==> config.mk <==
export PLATFORM = ihp-sg13g2
export DESIGN_NAME = aes_rkey_cache_flat
export DESIGN_NICKNAME = d
export VERILOG_FILES = /design/src/rtl/aes_rkey_cache_if.sv /design/src/rtl/aes_rkey_cache.sv /design/src/flat_wrapper.sv
export SDC_FILE = /design/constraint.sdc
export NUM_CORES = 2
export LEC_CHECK = 0
export CORE_MARGIN = 24
export CORE_UTILIZATION = 46
export CTS_BUF_LIST = sg13g2_buf_16
export DETAILED_ROUTE_END_ITERATION = 10
export DONT_BUFFER_PORTS = 1
export PLACE_DENSITY = 0.73
export SYNTH_ARGS = -nofsm -noshare
export SYNTH_HDL_FRONTEND = slang
export SYNTH_SLANG_ARGS = --single-unit
==> constraint.sdc <==
create_clock -name clk -period 1.9 [get_ports clk]
set_clock_uncertainty 0.1 [all_clocks]
set_input_delay 0.095 -clock clk [delete_from_list [all_inputs] [get_ports clk]]
set_output_delay 0.095 -clock clk [all_outputs]
set_load 0.01 [all_outputs]
==> src/rtl/aes_rkey_cache_if.sv <==
// Round-key cache bus: expander capture side, playback request side and
// the valid/ready round-key stream toward the cipher datapath.
//   master : driven by the expander / cipher control / cipher datapath
//   slave  : the cache (aes_rkey_cache)
// Signals: load_start, rk_in_valid, rk_in, load_done, keys_valid,
//          play_start, play_dir, play_ack,
//          rk_valid, rk_ready, rk_out, rk_idx, rk_last
interface aes_rkey_cache_if;
  logic         load_start;
  logic         rk_in_valid;
  logic [127:0] rk_in;
  logic         load_done;
  logic         keys_valid;
  logic         play_start;
  logic         play_dir;
  logic         play_ack;
  logic         rk_valid;
  logic         rk_ready;
  logic [127:0] rk_out;
  logic [3:0]   rk_idx;
  logic         rk_last;

  modport master (
    output load_start, rk_in_valid, rk_in, play_start, play_dir, rk_ready,
    input  load_done, keys_valid, play_ack, rk_valid, rk_out, rk_idx, rk_last
  );

  modport slave (
    input  load_start, rk_in_valid, rk_in, play_start, play_dir, rk_ready,
    output load_done, keys_valid, play_ack, rk_valid, rk_out, rk_idx, rk_last
  );
endinterface

==> src/rtl/aes_rkey_cache.sv <==
// AES round-key cache. Captures the NR+1 round keys streamed by the key
// expander during a load pass, then replays them on request, forward
// (round 0..NR) or inverse (round NR..0), over a valid/ready stream.
//   clk, reset : clock, synchronous active-high reset
//   bus        : aes_rkey_cache_if.slave (load, playback request, key stream)
//   K          : key length 128/192/256; NR = 10/12/14, NR+1 keys stored
// Optional build macro AES_RKEY_EQINV_EN: inverse playback emits
// InvMixColumns(key) for rounds 1..NR-1 (equivalent inverse cipher keys).
module aes_rkey_cache #(
  parameter int unsigned K = 128
) (
  input logic             clk,
  input logic             reset,
  aes_rkey_cache_if.slave bus
);
  localparam int unsigned NR  = (K == 256) ? 14 : (K == 192) ? 12 : 10;
  localparam int unsigned NK  = NR + 1;
  localparam logic [3:0]  NR4 = 4'(NR);

  typedef enum logic [1:0] {EMPTY, LOAD, READY, PLAY} state_t;

  state_t       state;
  logic [127:0] mem [NK];
  logic [3:0]   wr_ptr, rd_ptr;
  logic         dir_q;
  logic         load_done, keys_valid, rk_valid, rk_last;
  logic [127:0] rk_out;
  logic [3:0]   rk_idx;

  logic         ack;
  logic [3:0]   nxt_ptr;
  logic         nxt_dir;
  logic         nxt_last;
  logic [127:0] rd_key;

`ifdef AES_RKEY_EQINV_EN
  function automatic logic [7:0] xt(input logic [7:0] b);
    return {b[6:0], 1'b0} ^ (b[7] ? 8'h1b : 8'h00);
  endfunction

  function automatic logic [127:0] inv_mix(input logic [127:0] d);
    logic [127:0] r;
    logic [7:0]   s [4];
    logic [7:0]   x2 [4], x4 [4], x8 [4];
    logic [7:0]   m9 [4], mb [4], md [4], me [4];
    r = '0;
    for (int unsigned c = 0; c < 4; c++) begin
      for (int unsigned i = 0; i < 4; i++) begin
        s[i]  = d[127 - 32*c - 8*i -: 8];
        x2[i] = xt(s[i]);
        x4[i] = xt(x2[i]);
        x8[i] = xt(x4[i]);
        m9[i] = x8[i] ^ s[i];
        mb[i] = x8[i] ^ x2[i] ^ s[i];
        md[i] = x8[i] ^ x4[i] ^ s[i];
        me[i] = x8[i] ^ x4[i] ^ x2[i];
      end
      r[127 - 32*c -: 32] = {me[0] ^ mb[1] ^ md[2] ^ m9[3],
                             m9[0] ^ me[1] ^ mb[2] ^ md[3],
                             md[0] ^ m9[1] ^ me[2] ^ mb[3],
                             mb[0] ^ md[1] ^ m9[2] ^ me[3]};
    end
    return r;
  endfunction
`endif

  // load_start outranks play_start
  assign ack = (state == READY) && bus.play_start && !bus.load_start;

  // Index of the key to be presented next: the start point on acceptance,
  // otherwise one step along the current direction. On the final key the
  // pointer holds so it never leaves 0..NR.
  always_comb begin
    nxt_dir = dir_q;
    nxt_ptr = rd_ptr;
    if (ack) begin
      nxt_dir = bus.play_dir;
      nxt_ptr = bus.play_dir ? NR4 : '0;
    end else if (!rk_last) begin
      nxt_ptr = dir_q ? rd_ptr - 4'd1 : rd_ptr + 4'd1;
    end
    nxt_last = nxt_dir ? (nxt_ptr == '0) : (nxt_ptr == NR4);
    rd_key   = mem[nxt_ptr];
`ifdef AES_RKEY_EQINV_EN
    if (nxt_dir && nxt_ptr != '0 && nxt_ptr != NR4)
      rd_key = inv_mix(rd_key);
`endif
  end

  always_ff @(posedge clk) begin
    if (!reset && !bus.load_start && state == LOAD && bus.rk_in_valid)
      mem[wr_ptr] <= bus.rk_in;
  end

  always_ff @(posedge clk) begin
    if (reset) begin
      state      <= EMPTY;
      wr_ptr     <= '0;
      rd_ptr     <= '0;
      dir_q      <= 1'b0;
      load_done  <= 1'b0;
      keys_valid <= 1'b0;
      rk_valid   <= 1'b0;
      rk_out     <= '0;
      rk_idx     <= '0;
      rk_last    <= 1'b0;
    end else begin
      load_done <= 1'b0;
      if (bus.load_start) begin
        state      <= LOAD;
        wr_ptr     <= '0;
        keys_valid <= 1'b0;
        rk_valid   <= 1'b0;
        rk_last    <= 1'b0;
      end else begin
        case (state)
          LOAD: begin
            if (bus.rk_in_valid) begin
              if (wr_ptr == NR4) begin
                state      <= READY;
                load_done  <= 1'b1;
                keys_valid <= 1'b1;
              end else begin
                wr_ptr <= wr_ptr + 4'd1;
              end
            end
          end
          READY: begin
            if (ack) begin
              state    <= PLAY;
              dir_q    <= nxt_dir;
              rd_ptr   <= nxt_ptr;
              rk_valid <= 1'b1;
              rk_out   <= rd_key;
              rk_idx   <= nxt_ptr;
              rk_last  <= nxt_last;
            end
          end
          PLAY: begin
            if (rk_valid && bus.rk_ready) begin
              if (rk_last) begin
                rk_valid <= 1'b0;
                state    <= READY;
              end else begin
                rd_ptr  <= nxt_ptr;
                rk_out  <= rd_key;
                rk_idx  <= nxt_ptr;
                rk_last <= nxt_last;
              end
            end
          end
          default: ;
        endcase
      end
    end
  end

  assign bus.play_ack   = ack;
  assign bus.load_done  = load_done;
  assign bus.keys_valid = keys_valid;
  assign bus.rk_valid   = rk_valid;
  assign bus.rk_out     = rk_out;
  assign bus.rk_idx     = rk_idx;
  assign bus.rk_last    = rk_last;
endmodule

==> src/flat_wrapper.sv <==
// flat-port wrapper written by rule: the top's interface ports become plain ports
module aes_rkey_cache_flat 
#(
  parameter int unsigned K = 128
)
  (clk, reset, bus_load_start, bus_rk_in_valid, bus_rk_in, bus_play_start, bus_play_dir, bus_rk_ready, bus_load_done, bus_keys_valid, bus_play_ack, bus_rk_valid, bus_rk_out, bus_rk_idx, bus_rk_last);
  aes_rkey_cache_if bus_i ();
  input logic clk;
  input logic reset;
  input wire logic [$bits(bus_i.load_start)-1:0] bus_load_start;
  input wire logic [$bits(bus_i.rk_in_valid)-1:0] bus_rk_in_valid;
  input wire logic [$bits(bus_i.rk_in)-1:0] bus_rk_in;
  input wire logic [$bits(bus_i.play_start)-1:0] bus_play_start;
  input wire logic [$bits(bus_i.play_dir)-1:0] bus_play_dir;
  input wire logic [$bits(bus_i.rk_ready)-1:0] bus_rk_ready;
  output wire logic [$bits(bus_i.load_done)-1:0] bus_load_done;
  output wire logic [$bits(bus_i.keys_valid)-1:0] bus_keys_valid;
  output wire logic [$bits(bus_i.play_ack)-1:0] bus_play_ack;
  output wire logic [$bits(bus_i.rk_valid)-1:0] bus_rk_valid;
  output wire logic [$bits(bus_i.rk_out)-1:0] bus_rk_out;
  output wire logic [$bits(bus_i.rk_idx)-1:0] bus_rk_idx;
  output wire logic [$bits(bus_i.rk_last)-1:0] bus_rk_last;
  assign bus_i.load_start = bus_load_start;
  assign bus_i.rk_in_valid = bus_rk_in_valid;
  assign bus_i.rk_in = bus_rk_in;
  assign bus_i.play_start = bus_play_start;
  assign bus_i.play_dir = bus_play_dir;
  assign bus_i.rk_ready = bus_rk_ready;
  assign bus_load_done = bus_i.load_done;
  assign bus_keys_valid = bus_i.keys_valid;
  assign bus_play_ack = bus_i.play_ack;
  assign bus_rk_valid = bus_i.rk_valid;
  assign bus_rk_out = bus_i.rk_out;
  assign bus_rk_idx = bus_i.rk_idx;
  assign bus_rk_last = bus_i.rk_last;
  aes_rkey_cache #(.K(K)) u_core (.clk(clk), .reset(reset), .bus(bus_i));
endmodule
# After elaboration in Yosys (flattened, before gate mapping)
# Memory sizes are Yosys's and may differ from the RTL's.
# Cells that the tools add are included.
[classes]
add_sub_neg = 3
n_eq_ne = 16
muxes = 32
n_bitwise = 4
n_reduce_logical = 22
[op_table]
columns = ["cell", "n"]
rows = [
  ["$mux W128", 3],
  ["$pmux W128 S2", 1],
  ["$mux W4", 7],
  ["$mux W1", 12],
  ["$reduce_and A3 Y1", 4],
  ["$reduce_and A6 Y1", 2],
  ["$mux W2", 5],
  ["$ne A3 B3 Y1 const B", 3],
  ["$add A4 B1 Y4 const B", 2],
  ["$eq A4 B4 Y1 const B", 2],
  ["$ne A2 B2 Y1 const B", 4],
  ["$pmux W4 S2", 1],
  ["$logic_and A1 B1 Y1", 6],
  ["$ne A3 B2 Y1 const B", 2],
  ["$pmux W2 S3", 1],
  ["$reduce_and A5 Y1", 1],
  ["$eq A2 B2 Y1 const B", 2],
  ["$logic_not A4 Y1", 1],
  ["$ne A2 B1 Y1 const B", 2],
  ["$not A1 Y1", 4],
  ["$pmux W1 S2", 2],
  ["$reduce_and A4 Y1", 1],
  ["$reduce_bool A4 Y1", 1],
  ["$reduce_or A4 Y1", 1],
  ["other kinds (6)", 7],
]
[word_totals]
register_bits = 143
ramBits = 1408
out_inout_bits = 137
mem_count = 1
[mem_list]
columns = ["memory", "depth", "width", "rd", "rd_ports_with_merged_regs", "write_ports", "line", "source"]
rows = [
  ["u_core.mem", 11, 128, 1, 0, 1, "aes_rkey_cache.sv:23", "logic [127:0] mem [NK];"],
]

# Longest topological paths before layout
[logic_depth]
word_depth = 9
depth_mapped = 14
ltp_nobuf = 8

# Least setup slack after synthesis
# No wires, ideal clock.
[synth_timing]
kind = "register to register"
start = "reg u_core.rd_ptr[0]"
end = "reg u_core.rk_out[58] (netlist: u_core.bus.rk_out[58])"
t_arrival_ns = 1.337
required_ns = 1.677
path_slack_ns = 0.340
path_stages_with_launch = 13
n_path_buf = 5
synth_period_minus_slack_ns = 1.560
path_cell_list = "dfrbpq_1 > buf_8 > nor2b_1 > nor2_1 > buf_4 > nand2_1 > buf_4 > buf_8 > buf_2 > mux2_1 > mux2_1 > a22oi_1 > o21ai_1"
[synth_between]
elab_chain_len = 8
word_cells_on_any_way = 10
classes_between = "add/sub: 2; mux: 7; memory: 1"
[synth_rtl]
columns = ["item", "line", "source"]
rows = [
  ["start, declared", "aes_rkey_cache.sv:24", "logic [3:0] wr_ptr, rd_ptr;"],
  ["start signal, assigned", "aes_rkey_cache.sv:132", "rd_ptr <= nxt_ptr;"],
  ["start signal, assigned", "aes_rkey_cache.sv:145", "rd_ptr <= nxt_ptr;"],
  ["$add A4 B1 Y4 / $sub A4 B1 Y4 (equally long branches)", "aes_rkey_cache.sv:80", "nxt_ptr = dir_q ? rd_ptr - 4'd1 : rd_ptr + 4'd1;"],
  ["$mux W4", "aes_rkey_cache.sv:80", ""],
  ["$mux W4 *", "aes_rkey_cache.sv:79", "end else if (!rk_last) begin"],
  ["$mux W4 *", "aes_rkey_cache.sv:76", "if (ack) begin"],
  ["$mem_v2 Z11 W128 *", "--", ""],
  ["$mux W128", "aes_rkey_cache.sv:141", "if (rk_last) begin"],
  ["$mux W128", "aes_rkey_cache.sv:140", "if (rk_valid && bus.rk_ready) begin"],
  ["$pmux W128 S2 *", "aes_rkey_cache.sv:116", "case (state)"],
  ["end signal, assigned", "aes_rkey_cache.sv:134", "rk_out <= rd_key;"],
  ["end signal, assigned", "aes_rkey_cache.sv:146", "rk_out <= rd_key;"],
  ["end, declared", "aes_rkey_cache.sv:27", "logic [127:0] rk_out;"],
]
# Every way passes the cells marked *; elsewhere a longest branch is shown, timed or not. The select of a mux whose other input is x is not followed.
# A chain may end at the register's enable or synchronous reset.

# Worst setup path after layout
[layout_timing]
start = "reg u_core.rd_ptr[0]"
end = "reg u_core.rk_out[35] (netlist: u_core.bus.rk_out[35])"
# Same word-level chain as after synthesis.

==> impl_metrics.json <==
{
  "status": "complete, but fails checks",
  "violations": "max-fanout violations, negative setup slack",
  "crit_top_cell": "buf_16",
  "grt_max_degree": 17,
  "coreArea_sq_um": 286000,
  "dr.pass1.iters": 5,
  "wl_per_cell_um": 33.7,
  "die_w_um": 585,
  "syn_area_per_cell_sq_um": 23.2,
  "dieArea_sq_um": 343000,
  "clk_pin_slew_ps": 30,
  "mostFrequentLayoutCells": "mux2_1, tiehi, dfrbpq_1",
  "clk-insertion-delay-late_ps": 460,
  "clockBufferDepth": 4,
  "antenna_found_initial": 0,
  "cp_top_family": "buffers and inverters",
  "layout_setup_ws_ps": -28.9,
  "critPathRequiredTime_ps": 2120,
  "critPathLaunchType": "flip-flop",
  "taps": 0,
  "io_pins": 272,
  "grt_pass1_wl_um": 393000,
  "ir_worst_vdd_v": 0.00946,
  "place_congestion": 0.484,
  "cp_max_fo": 7,
  "path_class": "reg2reg",
  "drtIter0Drc": 2155,
  "grt_pass1_vias": 50428,
  "grt_overflow_total": 0,
  "crit_slowest_cell": "dfrbpq_2",
  "relSlewSlack_pct": 84.5,
  "final.setup.tns_ps": -111,
  "die_height_um": 585,
  "cpPeakStageDelay_ps": 220,
  "wirelength_um": 276000,
  "ys_types": 35,
  "synthCells": 5715,
  "cts_max_level": 5,
  "portBuffers": 0,
  "cts_tree": "done",
  "crit_buf_inv": 7,
  "synth-seq-cells": 1551,
  "critPathArrivalTime_ps": 2150,
  "max-cap-violations": 0,
  "yosysSeqAreaShare_pct": 57.2,
  "power.leakage_nw": 8910,
  "preCtsSetupSlack_ps": -294,
  "setup_viol": 9,
  "rsz0062_at_grt": "yes",
  "area_delta_synth_final_pct": 24.3,
  "utilization_pct": 57.7,
  "cts_sinks": 1551,
  "fmax_mhz": 518,
  "via_per_inst": 5.87,
  "p_total_mw": 76.2,
  "min_path_type": "in2reg",
  "dp_hpwl_um": 199000,
  "start_util_pct": 46.4,
  "power_density_nw_per_um2": 462,
  "final_antenna_net_count": 0,
  "numCtsBuffers": 243,
  "final_common_cell": "mux2_1",
  "gr-usage-all-layers_pct": 9.75,
  "drc": 0,
  "post-route-period-util_pct": 102,
  "hold_viol": 0,
  "root_buffer": "buf_16",
  "worst_pin_slew_ps": 389,
  "finalNetCount": 8322,
  "finalCriticalPeriod_ps": 1930,
  "syn_area_sq_um": 133000,
  "drv_slew": 0,
  "vias": 48088,
  "n_antenna_cell": 0,
  "drive_gt1_share_pct": 10.8,
  "drv_fanout": 1,
  "ys_warn_count": 1,
  "worst_setup_path_end_kind": "flip-flop",
  "row_count": 141,
  "crit_chain": "buf_1, xor2_1, a21o_1, nand3_1, nand2_2, buf_8, buf_16, buf_16, buf_2, buf_16, buf_8, mux2_1, a22oi_1, o21ai_1"
}
final cells by class:
cell class / count / area [sq um]
Sequential cell: 1551 / 76000
Inverter: 7 / 43.5
Clock inverter: 1 / 5.44
Multi-Input combinational cell: 3573 / 48600
Clock buffer: 245 / 11100
Timing Repair Buffer: 1260 / 18100
Tie cell: 1551 / 11300
Fill cell: 13793 / 121000
sequential cells by signal (all words and copies together), names as in the netlist:
name,count
u_core.dir_q,1
u_core.state,2
u_core.mem,1408
u_core.bus.keys_valid,1
u_core.bus.rk_last,1
u_core.rd_ptr,4
u_core.bus.rk_out,128
u_core.wr_ptr,4
u_core.bus.load_done,1
u_core.bus.rk_valid,1
synthesized netlist by cell type (all sizes together):
library cell / count / area (sq um)
nor3: 7 / 78.0
a21o: 130 / 1650
and3: 3 / 38.1
nand2: 268 / 1950
nor2b: 12 / 112
a22oi: 134 / 1450
xnor2: 7 / 102
a221oi: 2 / 29.0
xor2: 3 / 43.5
dfrbpq: 1551 / 76000
inv: 7 / 43.5
nand3: 139 / 1260
and2: 5 / 47.2
tiehi: 1 / 7.26
nand2b: 4 / 36.3
or3: 1 / 12.7
or2: 1 / 9.07
mux2: 1792 / 32500
buf: 583 / 8260
a21oi: 136 / 1230
nand4: 130 / 1420
or4: 1 / 14.5
nand3b: 2 / 25.4
nor2: 409 / 2980
o21ai: 387 / 3510
through the flow:
| step | hold WS, ps | area (sq um) | instances |
|---|---|---|---|
| CTS | 15.6 | 162000 | 7958 |
| floorplan | 98.8 | 144000 | 7265 |
| detailed placement | 74.1 | 147000 | 7534 |
| global route | 1.32 | 165000 | 8188 |
| global placement | 70.6 | 147000 | 7529 |
| finish | 141 | 165000 | 8188 |
repair_timing:
item | CTS | global route
endpoints found under the setup margin | 137 | 409
pin swaps | 34 | 159
setup buffers | 24 | 36
endpoints found under the hold margin | 1481 | 186
gates resized for setup | 57 | 123
hold buffers | 154 | 67
worst reg2reg max path: cells and delay by family, from the launching register on:
kind,cells,stage delay (ps)
xor gates and xnor gates,1,120
DFF,1,220
and+or+nand+nor,2,250
buffers and inverters,7,640
muxes,1,150
AOI/OAI and AO/OA,3,310
cell families (layout without fill, tap and decap cells):
group           Yosys count  in the layout  share of synthesized area, %
xor+xnor                 10             10                         0.109
simple gates            982            982                          6.00
flops                  1551           1551                          57.2
other cells               1           1551                       0.00546
buf+inv                 590           1513                          6.25
mux                    1792           1792                          24.5
compound gates          789            789                          5.93
power breakdown:
group | switching (mW) | total, mW | internal, mW
logic | 1.02 | 1.82 | 0.795
clock network | 9.88 | 28.6 | 18.8
registers | 0.329 | 45.8 | 45.4
total | 11.2 | 76.2 | 65.0
final timing paths:
check / from / to / slack [ps] / cells after the start
max: u_core.rd_ptr[0] / u_core.bus.rk_out[35] / -30 / 14
min: bus_rk_in[18] / u_core.mem[4][18] / 140 / 2
max reg2reg: u_core.rd_ptr[0] / u_core.bus.rk_out[35] / -30 / 14
min reg2reg: u_core.mem[9][78] / u_core.mem[9][78] / 210 / 1
per-layer routing:
metal | vias up | global-route usage, % | wire [um]
Metal5 | - | 0 | 43
Metal3 | 786 | 15.9 | 122000
Metal1 | 24936 | - | -
Metal2 | 22364 | 23.7 | 149000
Metal4 | 2 | 0.153 | 5640
(Power assumes the default switching activity.)
